File: src/rtl/vm_pkg.sv
// Shared vending-machine definitions: one-hot control encoding, coin values/codes, default prices.
package vm_pkg;

  localparam int unsigned NUM_STATES = 23;

  typedef logic [0:NUM_STATES-1] ctrl_t;

  typedef enum logic [4:0] {
    ST_IDLE              = 5'd0,
    ST_START_STATE       = 5'd1,
    ST_PRICE_ADMIN       = 5'd2,
    ST_PRICE_UP_JUICE0   = 5'd3,
    ST_PRICE_DOWN_JUICE0 = 5'd4,
    ST_PRICE_UP_JUICE1   = 5'd5,
    ST_PRICE_DOWN_JUICE1 = 5'd6,
    ST_MONEY_INPUT       = 5'd7,
    ST_MONEY_50UP        = 5'd8,
    ST_MONEY_100UP       = 5'd9,
    ST_MONEY_500UP       = 5'd10,
    ST_MONEY_1000UP      = 5'd11,
    ST_MONEY_JUDGE       = 5'd12,
    ST_JUICE0_OUT_READY  = 5'd13,
    ST_JUICE0_OUT_SUC    = 5'd14,
    ST_JUICE1_OUT_READY  = 5'd15,
    ST_JUICE1_OUT_SUC    = 5'd16,
    ST_MONEY_RETURN      = 5'd17,
    ST_MONEY_RETURN_1000 = 5'd18,
    ST_MONEY_RETURN_500  = 5'd19,
    ST_MONEY_RETURN_100  = 5'd20,
    ST_MONEY_RETURN_50   = 5'd21,
    ST_END               = 5'd22
  } state_e;

  // Bit 0 of the [0:22] vector is the MSB and corresponds to IDLE.
  function automatic ctrl_t onehot(state_e s);
    ctrl_t r;
    r    = '0;
    r[s] = 1'b1;
    return r;
  endfunction

  localparam ctrl_t CTRL_IDLE              = onehot(ST_IDLE);
  localparam ctrl_t CTRL_START_STATE       = onehot(ST_START_STATE);
  localparam ctrl_t CTRL_PRICE_ADMIN       = onehot(ST_PRICE_ADMIN);
  localparam ctrl_t CTRL_PRICE_UP_JUICE0   = onehot(ST_PRICE_UP_JUICE0);
  localparam ctrl_t CTRL_PRICE_DOWN_JUICE0 = onehot(ST_PRICE_DOWN_JUICE0);
  localparam ctrl_t CTRL_PRICE_UP_JUICE1   = onehot(ST_PRICE_UP_JUICE1);
  localparam ctrl_t CTRL_PRICE_DOWN_JUICE1 = onehot(ST_PRICE_DOWN_JUICE1);
  localparam ctrl_t CTRL_MONEY_INPUT       = onehot(ST_MONEY_INPUT);
  localparam ctrl_t CTRL_MONEY_50UP        = onehot(ST_MONEY_50UP);
  localparam ctrl_t CTRL_MONEY_100UP       = onehot(ST_MONEY_100UP);
  localparam ctrl_t CTRL_MONEY_500UP       = onehot(ST_MONEY_500UP);
  localparam ctrl_t CTRL_MONEY_1000UP      = onehot(ST_MONEY_1000UP);
  localparam ctrl_t CTRL_MONEY_JUDGE       = onehot(ST_MONEY_JUDGE);
  localparam ctrl_t CTRL_JUICE0_OUT_READY  = onehot(ST_JUICE0_OUT_READY);
  localparam ctrl_t CTRL_JUICE0_OUT_SUC    = onehot(ST_JUICE0_OUT_SUC);
  localparam ctrl_t CTRL_JUICE1_OUT_READY  = onehot(ST_JUICE1_OUT_READY);
  localparam ctrl_t CTRL_JUICE1_OUT_SUC    = onehot(ST_JUICE1_OUT_SUC);
  localparam ctrl_t CTRL_MONEY_RETURN      = onehot(ST_MONEY_RETURN);
  localparam ctrl_t CTRL_MONEY_RETURN_1000 = onehot(ST_MONEY_RETURN_1000);
  localparam ctrl_t CTRL_MONEY_RETURN_500  = onehot(ST_MONEY_RETURN_500);
  localparam ctrl_t CTRL_MONEY_RETURN_100  = onehot(ST_MONEY_RETURN_100);
  localparam ctrl_t CTRL_MONEY_RETURN_50   = onehot(ST_MONEY_RETURN_50);
  localparam ctrl_t CTRL_END               = onehot(ST_END);

  localparam logic [15:0] COIN_VAL_50   = 16'd50;
  localparam logic [15:0] COIN_VAL_100  = 16'd100;
  localparam logic [15:0] COIN_VAL_500  = 16'd500;
  localparam logic [15:0] COIN_VAL_1000 = 16'd1000;

  typedef enum logic [1:0] {
    CODE_50   = 2'd0,
    CODE_100  = 2'd1,
    CODE_500  = 2'd2,
    CODE_1000 = 2'd3
  } coin_code_e;

  localparam int unsigned PRICE0_DEFAULT = 500;
  localparam int unsigned PRICE1_DEFAULT = 800;

endpackage

File: src/rtl/vm_price_reg.sv
// One juice price register with clamped up/down stepping; a clamped request simply holds.
module vm_price_reg #(
  parameter int unsigned INIT = 500,
  parameter int unsigned STEP = 50,
  parameter int unsigned MAX  = 5000
) (
  input  logic        clk,
  input  logic        rst,
  input  logic        up,
  input  logic        down,
  output logic [0:15] price
);

  logic [16:0] raised;

  assign raised = {1'b0, price} + 17'(STEP);

  always_ff @(posedge clk) begin
    if (rst) begin
      price <= 16'(INIT);
    end else if (up) begin
      if (raised <= 17'(MAX)) price <= raised[15:0];
    end else if (down) begin
      if ({1'b0, price} >= 17'(2 * STEP)) price <= price - 16'(STEP);
    end
  end

endmodule

File: src/rtl/vending_datapath.sv
// Vending-machine datapath: decodes the one-hot control vector into money/price/stock/kind updates.
// Optional sales log enabled by defining VM_SALES_LOG_EN.
module vending_datapath
  import vm_pkg::*;
#(
  parameter int unsigned PRICE0_INIT = PRICE0_DEFAULT,
  parameter int unsigned PRICE1_INIT = PRICE1_DEFAULT,
  parameter int unsigned PRICE_STEP  = 50,
  parameter int unsigned PRICE_MAX   = 5000,
  parameter int unsigned MONEY_MAX   = 10000,
  parameter int unsigned STOCK_INIT  = 5
) (
  input  logic        CLK,
  input  logic        RST,
  input  logic [0:22] CTRL,
  input  logic        KIND_SEL,
  input  logic        REFILL,
  output logic [0:15] MONEY_NOW,
  output logic        KIND_NOW,
  output logic [0:2]  NUM_NOW,
  output logic [0:15] PRICE0_NOW,
  output logic [0:15] PRICE1_NOW,
  output logic        DISPENSE0,
  output logic        DISPENSE1,
  output logic        COIN_RET,
  output logic [0:1]  COIN_CODE,
  output logic        CTRL_ERR
`ifdef VM_SALES_LOG_EN
  ,
  output logic [0:15] SALES_TOTAL,
  output logic [0:7]  SALES_COUNT
`endif
);

  logic [0:2]  stock0, stock1, stock0_nxt, stock1_nxt;
  logic [0:15] money_nxt;
  logic        kind_nxt, disp0_nxt, disp1_nxt, cret_nxt, err_nxt;
  logic        up0, down0, up1, down1, sale0, sale1;
  logic [15:0] coin_in, coin_out;
  coin_code_e  code_sel, code_nxt;

  vm_price_reg #(.INIT(PRICE0_INIT), .STEP(PRICE_STEP), .MAX(PRICE_MAX)) u_price0 (
    .clk(CLK), .rst(RST), .up(up0), .down(down0), .price(PRICE0_NOW)
  );

  vm_price_reg #(.INIT(PRICE1_INIT), .STEP(PRICE_STEP), .MAX(PRICE_MAX)) u_price1 (
    .clk(CLK), .rst(RST), .up(up1), .down(down1), .price(PRICE1_NOW)
  );

  always_comb begin
    money_nxt  = MONEY_NOW;
    kind_nxt   = KIND_NOW;
    stock0_nxt = stock0;
    stock1_nxt = stock1;
    disp0_nxt  = 1'b0;
    disp1_nxt  = 1'b0;
    cret_nxt   = 1'b0;
    err_nxt    = 1'b0;
    up0 = 1'b0; down0 = 1'b0; up1 = 1'b0; down1 = 1'b0;
    sale0 = 1'b0; sale1 = 1'b0;
    coin_in  = '0;
    coin_out = '0;
    code_sel = CODE_50;
    // Zero or multi-hot vectors fall to default and only raise the error pulse.
    case (CTRL)
      CTRL_IDLE: if (REFILL) begin
        stock0_nxt = 3'(STOCK_INIT);
        stock1_nxt = 3'(STOCK_INIT);
      end
      CTRL_START_STATE, CTRL_PRICE_ADMIN, CTRL_MONEY_INPUT: kind_nxt = KIND_SEL;
      CTRL_PRICE_UP_JUICE0:   up0   = 1'b1;
      CTRL_PRICE_DOWN_JUICE0: down0 = 1'b1;
      CTRL_PRICE_UP_JUICE1:   up1   = 1'b1;
      CTRL_PRICE_DOWN_JUICE1: down1 = 1'b1;
      CTRL_MONEY_50UP:   coin_in = COIN_VAL_50;
      CTRL_MONEY_100UP:  coin_in = COIN_VAL_100;
      CTRL_MONEY_500UP:  coin_in = COIN_VAL_500;
      CTRL_MONEY_1000UP: coin_in = COIN_VAL_1000;
      CTRL_MONEY_JUDGE, CTRL_MONEY_RETURN: ;
      CTRL_JUICE0_OUT_READY:
        if (stock0 != 3'd0 && MONEY_NOW >= PRICE0_NOW) begin
          money_nxt  = MONEY_NOW - PRICE0_NOW;
          stock0_nxt = stock0 - 3'd1;
          sale0      = 1'b1;
        end else err_nxt = 1'b1;
      CTRL_JUICE1_OUT_READY:
        if (stock1 != 3'd0 && MONEY_NOW >= PRICE1_NOW) begin
          money_nxt  = MONEY_NOW - PRICE1_NOW;
          stock1_nxt = stock1 - 3'd1;
          sale1      = 1'b1;
        end else err_nxt = 1'b1;
      CTRL_JUICE0_OUT_SUC: disp0_nxt = 1'b1;
      CTRL_JUICE1_OUT_SUC: disp1_nxt = 1'b1;
      CTRL_MONEY_RETURN_1000: begin coin_out = COIN_VAL_1000; code_sel = CODE_1000; end
      CTRL_MONEY_RETURN_500:  begin coin_out = COIN_VAL_500;  code_sel = CODE_500;  end
      CTRL_MONEY_RETURN_100:  begin coin_out = COIN_VAL_100;  code_sel = CODE_100;  end
      CTRL_MONEY_RETURN_50:   begin coin_out = COIN_VAL_50;   code_sel = CODE_50;   end
      CTRL_END: money_nxt = '0;
      default: err_nxt = 1'b1;
    endcase
    if (coin_in != '0) begin
      if ({1'b0, MONEY_NOW} + {1'b0, coin_in} <= 17'(MONEY_MAX)) money_nxt = MONEY_NOW + coin_in;
      else err_nxt = 1'b1;
    end
    if (coin_out != '0) begin
      if (MONEY_NOW >= coin_out) begin
        money_nxt = MONEY_NOW - coin_out;
        cret_nxt  = 1'b1;
      end else err_nxt = 1'b1;
    end
    code_nxt = cret_nxt ? code_sel : CODE_50;
  end

  always_ff @(posedge CLK) begin
    if (RST) begin
      MONEY_NOW <= '0;
      KIND_NOW  <= 1'b0;
      stock0    <= 3'(STOCK_INIT);
      stock1    <= 3'(STOCK_INIT);
      DISPENSE0 <= 1'b0;
      DISPENSE1 <= 1'b0;
      COIN_RET  <= 1'b0;
      COIN_CODE <= CODE_50;
      CTRL_ERR  <= 1'b0;
    end else begin
      MONEY_NOW <= money_nxt;
      KIND_NOW  <= kind_nxt;
      stock0    <= stock0_nxt;
      stock1    <= stock1_nxt;
      DISPENSE0 <= disp0_nxt;
      DISPENSE1 <= disp1_nxt;
      COIN_RET  <= cret_nxt;
      COIN_CODE <= code_nxt;
      CTRL_ERR  <= err_nxt;
    end
  end

  assign NUM_NOW = KIND_NOW ? stock1 : stock0;

`ifdef VM_SALES_LOG_EN
  logic [15:0] sale_price;
  logic [16:0] total_sum;

  assign sale_price = sale1 ? PRICE1_NOW : PRICE0_NOW;
  assign total_sum  = {1'b0, SALES_TOTAL} + {1'b0, sale_price};

  always_ff @(posedge CLK) begin
    if (RST) begin
      SALES_TOTAL <= '0;
      SALES_COUNT <= '0;
    end else if (sale0 || sale1) begin
      SALES_TOTAL <= total_sum[16] ? '1 : total_sum[15:0];
      SALES_COUNT <= SALES_COUNT + 8'd1;
    end
  end
`else
  logic unused_sale;
  assign unused_sale = sale0 ^ sale1;
`endif

endmodule

File: config.mk
export PLATFORM = asap7
export DESIGN_NAME = vending_datapath
export DESIGN_NICKNAME = d
export VERILOG_FILES = /design/src/rtl/vm_pkg.sv /design/src/rtl/vm_price_reg.sv /design/src/rtl/vending_datapath.sv
export SDC_FILE = /design/constraint.sdc
export NUM_CORES = 1
export LEC_CHECK = 0
export BUFFER_PORTS_ARGS = -buffer_cell BUFx2_ASAP7_75t_R
export CAP_MARGIN = 20
export CORE_ASPECT_RATIO = 1.2
export CORE_MARGIN = 1
export CORE_UTILIZATION = 55
export CORNER = TC
export DETAILED_ROUTE_END_ITERATION = 16
export MAX_ROUTING_LAYER = M5
export PLACE_DENSITY_LB_ADDON = 0.2
export SLEW_MARGIN = 10
export SYNTH_ARGS = -nofsm -noshare
export SYNTH_HDL_FRONTEND = slang
export SYNTH_SLANG_ARGS = --single-unit
File: constraint.sdc
# times in ps, capacitances in fF
create_clock -name CLK -period 872 [get_ports CLK]
set_input_delay 87.2 -clock CLK [delete_from_list [all_inputs] [get_ports CLK]]
set_output_delay 87.2 -clock CLK [all_outputs]
set_load 2 [all_outputs]
==> key figures, run 1 <==
Placed design
  – Final Wtd Congestion: 0.725
  – Post-DP HPWL: 2.26 mm
  – Input/output buffers: 82
  – Area post-placement: 119 sq um

Timing
  – Clk_skew: 5.45 ps
  – Max-slew violation count: 0
  – Final Hold Vio Count: 0
  – Period minus WS final: 683 ps
  – Worst-margin pin slew: 192 ps
  – Crit share post-route: 78.3%
  – Fmax: 1460 MHz
  – Setup violators final: 0
  – RSZ-0062 raised after global routing: no
  – Relative slew slack: 39.9%
  – Setup TNS: 0 ps

Pwr
  – Sw Ratio: 23.8%
  – Power Density: 1430 mW/mm^2
  – Leakage: 137 nW
  – Sequential share of power: 46.0%
  – Psw: 0.0411 mW
  – Comb power frac: 7.0%
  – P_int: 0.132 mW
  – Maximum VDD drop: 714 uV
  – Clock power share: 47.0%

Min path
  – Hold depth: 2
  – Hold crit path type: input pin to flip-flop

Synthesis
  – Sequential share of the synthesized area: 14.8%
  – Post-synth top flop: DFFHQNx1
  – Async set or reset register ratio after synthesis: 0%
  – Top cells by area, synth: DFFHQNx1 (15%), XNOR2x2 (11%), OR3x1 (5.9%)
  – Avg Cell Area, Syn: 0.113 sq um
  – Area of the mapped netlist: 116 sq um
  – Synthesized netlist cell count: 1,026
  – Seq cells post-synth: 59
  – Post-synth top area cell: DFFHQNx1
  – YS warnings: 1
  – Unique masters post-synth: 47
  – Top-area cell type share of the netlist area: 14.8%

Worst setup path
  – CP Cell Sequence: BUFx2, OR4x1, OR4x1, OR2x2, OR5x1, FAx1, INVx1, FAx1, MAJx2, MAJx2, OR3x1, AND4x2, OA211x2, OR2x2, INVx1, OR3x1, AOI21x1
  – Worst path required time: 921 ps
  – Setup crit start kind: input pin
  – Worst Path Max Fanout: 15
  – CP Class: input pin to flip-flop
  – CP endpoint kind: flip-flop
  – Max stage delay on crit path: 70 ps
  – CP Data Arrival Time: 731 ps
  – R2R cell count: 16
  – Worst path slowest cell: OR4x1

Clock network
  – Htree depth: 3
  – Post-CTS Resized: 0
  – Root Driver: BUFx4
  – Max clock buf depth: 2
  – Clk sinks: 59
  – Post CTS Setup Buffer Count: 0
  – CTS tree: done
  – Num CTS Buffers: 9
  – Hold_buf cts: 0
  – Clk Latency, worst-skew pair: 65 ps
  – Worst-path clk slew: 24 ps

Drt
  – Routed len/inst: 2.50 um
  – Starting DRT DRC Count: 243
  – M4 routed WL: 257 um
  – Routed M2 length: 1.04 mm
  – Routed WL: 2.91 mm
  – Post-DR vias/cell: 8.13
  – DR WL M3: 1.55 mm
  – Post-DRT Antenna Nets: 0
  – Drt first pass iters: 4
  – Drc violations: 0
  – Via count: 9,451

Global route
  – M4 Track Usage GR: 2.04%
  – Largest net degree at the start of global routing: 40
  – Grt ovf: 0
  – M3 Use GR: 27.8%
  – Gr usage total: 16.5%
  – Vias in the first global route: 8,343
  – First-pass GRT wire length: 4.38 mm
  – M2 usage: 28.6%
  – Global routing's busiest layer: M2

Status
  – Status: complete, no violations

Layout
  – Footprint of the multi-input gates: 87.1 sq um
  – Leading cell type in the layout, fill and taps excluded: INVx1
  – Synth-to-layout area growth: 4.55%
  – Seq. cell area: 17.2 sq um
  – Ant. Diodes: 0
  – Share of cells above drive strength 1: 40.1%
  – Fillers: 1,204
  – Most frequent cells in the layout: INVx1 (112), BUFx2 (83), XNOR2x2 (80)
  – Fin nets: 1,075
  – Final instance area: 121 sq um

Floorplan
  – Die W: 15.3 um
  – Initial core utilization: 56.2%
  – Std-Cell Rows: 58
  – Total core area: 206 sq um
  – IO Count: 85
  – Die footprint: 273 sq um
  – Height of the die: 17.9 um

Flow run
  – Maxcap violations: 0
layer usage:
| metal | share of wire (%) | vias to the layer above |
|---|---|---|
| M4 | 8.8 | 86 |
| M3 | 53 | 595 |
| M2 | 36 | 5145 |
| M7 | 0 | - |
| M6 | 0 | 0 |
| M1 | - | 3625 |
| M5 | 2.2 | 0 |
final timing paths:
kind	startpoint	to	slack [ps]
hold / removal	KIND_SEL	KIND_NOW	52
setup reg to reg	MONEY_NOW[14]	MONEY_NOW[8]	234
setup / recovery	CTRL[8]	MONEY_NOW[13]	189
hold reg to reg	u_price1.price[0]	u_price1.price[0]	68
kinds of logic (layout without fill, tap and decap cells):
group / Yosys count / in the layout / synth area share (%)
adder cells (fa/ha/maj): 31 / 31 / 3.89
XOR/XNOR: 110 / 110 / 15.2
other: 1 / 2 / 0.0377
flip-flops: 59 / 59 / 14.8
AO/OA/AOI/OAI: 249 / 249 / 25.4
buffers and inverters: 193 / 213 / 9.94
AND/OR/NAND/NOR: 383 / 383 / 30.7
power by group through the flow:
stage / Clock [mW] / Sequential (mW) / Combinational (mW)
after floorplan: 0 / 0.0829 / 0.00848
after global placement: 0 / 0.0829 / 0.0120
after detailed placement: 0 / 0.0829 / 0.0121
after CTS: 0.0814 / 0.0796 / 0.0121
after global routing: 0.0843 / 0.0795 / 0.0127
final: 0.0813 / 0.0795 / 0.0122
cells in the mapped netlist, types with 29 or more instances:
| library cell | n |
|---|---|
| AND2x2 | 46 |
| AND3x1 | 59 |
| AO21x1 | 52 |
| BUFx2 | 70 |
| DFFHQNx1 | 59 |
| INVx1 | 112 |
| NAND2x1 | 49 |
| NOR2x1 | 43 |
| OA211x2 | 31 |
| OA21x2 | 54 |
| OR3x1 | 78 |
| OR4x1 | 38 |
| XNOR2x2 | 80 |
| XOR2x2 | 29 |
metrics by stage:
stage	power (mW)	utilization, %	worst slack [ps]	std cells	hold WS, ps
final	0.173	58.7	189	1163	51.6
after global routing	0.176	58.7	177	1163	47.6
after CTS	0.173	58.7	200	1163	50.2
after detailed placement	0.0950	57.7	132	1147	68.2
after global placement	0.0949	57.7	140	1147	66.8
after floorplan	0.0914	-	200	1027	62.1
worst max-delay path, delay by kind of cell:
kind | cells | cell delay, ps
AO/OA/AOI/OAI | 2 | 46
buffers and inverters | 3 | 92
adder cells (fa/ha/maj) | 4 | 137
AND/OR/NAND/NOR | 8 | 361
flip-flops by register name, summed over array words and instances, names as in the netlist:
signal / flops
COIN_CODE: 2
u_price1.price: 15
KIND_NOW: 1
DISPENSE0: 1
stock0: 3
DISPENSE1: 1
COIN_RET: 1
stock1: 3
MONEY_NOW: 16
CTRL_ERR: 1
u_price0.price: 15
area by class of cell:
| cell class | instances | share of cell area [%] |
|---|---|---|
| Tie cell | 2 | 0.0722 |
| Clock buffer | 15 | 1.78 |
| Tap cell | 116 | 2.79 |
| Clock inverter | 1 | 0.0602 |
| Multi-Input combinational cell | 773 | 71.9 |
| Timing Repair Buffer | 85 | 5.15 |
| Inverter | 112 | 4.04 |
| Sequential cell | 59 | 14.2 |
Note: power is estimated with default switching activity, not from simulation.
==> run 2: changes to the inputs <==
- clock period: 872 -> 600 ps (I/O delays scaled with it)
==> key figures, run 2 (synthesis gave the netlist of run 1 again) <==
Layout
  – Leading cell type in the layout, fill and taps excluded: INVx1
  – Ant. Diodes: 0 (unchanged)
  – Share of cells above drive strength 1: 44.7% (+4.6 points)
  – Synth-to-layout area growth: 10.6%
  – Final std cells w/o fill: 1,246 (+7.1%)
  – Max reg flops: 16 (unchanged)
  – Most frequent cells in the layout: INVx1 (110), BUFx3 (85), BUFx2 (82)
  – Final instance area: 128 sq um (+5.8%)
  – Largest registers: MONEY_NOW: 16 flops, u_price0.price: 15 flops, u_price1.price: 15 flops
  – Fin nets: 1,160 (+7.9%)
  – Fillers: 1,195 (-0.75%)
  – Top reg by flops: MONEY_NOW
  – Core Util, Final: 62.2% (+3.4 points)

Worst setup path
  – R2R cell count: 15 (-1)
  – Setup crit start kind: flip-flop
  – CP endpoint kind: flip-flop
  – Worst Path Buf+Inv: 1 (-2)
  – Worst path required time: 650 ps (-270 ps)
  – CP Depth: 15 (-2)
  – Worst path slowest cell: DFFHQNx1
  – Top Family by Delay on Critical Path: compound AO/OA/AOI/OAI gates
  – Max stage delay on crit path: 80 ps (+10 ps)
  – CP Cell Sequence: FAx1, INVx1, FAx1, OR2x2, AOI221x1, OR3x1, OAI21x1, AOI221x1, OA22x2, OR2x2, OR4x1, OA211x2, AND5x1, AO221x1, NAND2x2
  – CP Class: flip-flop to flip-flop
  – Worst Path Max Fanout: 6 (-9)
  – CP Data Arrival Time: 630 ps (-101 ps)

Global route
  – Vias in the first global route: 8,676 (+4.0%)
  – Grt ovf: 0 (unchanged)
  – Gr usage total: 16.8% (+0.29 points)
  – Largest net degree at the start of global routing: 23 (-43%)
  – First-pass GRT wire length: 4.45 mm (+1.7%)

Clock network
  – Max clock buf depth: 2 (unchanged)
  – CTS tree: done
  – Worst-path clk slew: 23 ps (about the same)
  – Root Driver: BUFx4
  – Clk sinks: 59 (unchanged)
  – Htree depth: 3 (unchanged)
  – Num CTS Buffers: 9 (unchanged)
  – Clk Latency, worst-skew pair: 64 ps (about the same)

Timing
  – Max-slew violation count: 0 (unchanged)
  – Period minus WS final: 580 ps
  – Crit share post-route: 96.6%
  – Relative slew slack: 57.8% (+18 points)
  – Clk_skew: 4.83 ps (-0.616 ps)
  – Worst-margin pin slew: 135 ps (-57.1 ps)
  – Setup violators final: 0 (unchanged)
  – Fmax: 1720 MHz
  – Final Hold Vio Count: 0 (unchanged)

Min path
  – Hold depth: 2 (unchanged)
  – Hold crit path type: input pin to flip-flop

Pwr
  – Clock power share: 39.5% (-7.5 points)
  – Maximum VDD drop: 722 uV (+1.1%)
  – Sequential share of power: 51.2% (+5.2 points)
  – Comb power frac: 9.3% (+2.3 points)
  – Sw Ratio: 25.5% (+1.7 points)
  – Leakage: 153 nW (+11%)
  – P_int: 0.168 mW (+28%)
  – Power Density: 1760 mW/mm^2 (+23%)
  – Psw: 0.0577 mW (+40%)
  – Final Power: 0.226 mW (+31%)

Placed design
  – Placed cells: 1,231 (+7.3%)
  – Post-DP HPWL: 2.41 mm (+6.3%)
  – Final Wtd Congestion: 0.734 (+1.3%)
  – Area post-placement: 127 sq um (+6.4%)
  – Input/output buffers: 82 (unchanged)

Drt
  – Drc violations: 0 (unchanged)
  – Post-DRT Antenna Nets: 0 (unchanged)
  – Via count: 9,858 (+4.3%)
  – Starting DRT DRC Count: 198 (-19%)
  – Routed WL: 2.97 mm (+2.0%)
  – Drt first pass iters: 4 (unchanged)
  – Routed len/inst: 2.38 um (-4.8%)
  – Post-DR vias/cell: 7.91 (-2.6%)

Floorplan
  – IO Count: 85 (unchanged)
  – Die footprint: 273 sq um (unchanged)
  – Die W: 15.3 um (unchanged)
  – Initial core utilization: 56.2% (unchanged)
  – Height of the die: 17.9 um (unchanged)
  – Std-Cell Rows: 58 (unchanged)
  – Total core area: 206 sq um (unchanged)

Flow run
  – Maxcap violations: 0 (unchanged)

Status
  – Status: complete, no violations
==> run 2: cell types whose count changed in the layout (fill, tap and decap cells not counted), sizes merged <==
| cell | previous run | this run |
|---|---|---|
| BUF | 100 | 183 |
==> run 2: timing repair <==
item	CTS	global route
setup buffers	0	1
setup endpoints to repair	0	1
gates resized for setup	0	1
hold buffers	0	0
==> run 2: power groups by stage <==
stage	Combinational [mW]	Clock (mW)	Sequential, mW
global route	0.0217	0.0931	0.116
floorplan	0.0124	0	0.121
detailed placement	0.0208	0	0.121
CTS	0.0208	0.0893	0.116
global placement	0.0207	0	0.121
finish	0.0210	0.0894	0.116
==> run 2: area by class of cell <==
cell class	instances	area, sq um	area share [%]
Clock inverter	1	0.0729	0.0568
Tie cell	2	0.0875	0.0682
Multi-Input combinational cell	773	87.2	68.0
Tap cell	116	3.38	2.64
Sequential cell	59	17.2	13.4
Inverter	112	4.94	3.85
Timing Repair Buffer	170	13.9	10.8
Clock buffer	13	1.47	1.15
==> run 2: routing by layer <==
metal	global-route usage [%]	vias up	wire length (um)
M1	-	3792	-
M2	28.3	5315	1030
M3	28.9	655	1590
M4	1.71	96	273
M5	2.89	0	78
M6	-	0	0
M7	-	-	0
==> run 2: path summary, 6_finish.rpt <==
kind,start,endpoint,slack [ps]
worst min-delay path,KIND_SEL,KIND_NOW,26
worst max register to register,MONEY_NOW[13],MONEY_NOW[2],20
worst max-delay path,MONEY_NOW[13],MONEY_NOW[2],20
worst min register to register,u_price1.price[0],u_price1.price[0],68
==> run 2: per-stage QoR <==
stage               hold WS (ps)  setup WS, ps  setup TNS (ps)
finish                      26.5          20.2               0
global route                22.4        -0.723          -0.723
CTS                         25.3          23.4               0
detailed placement          68.5         -14.5           -26.6
global placement            65.9         -8.60           -10.2
floorplan                   59.6         -21.1           -46.9
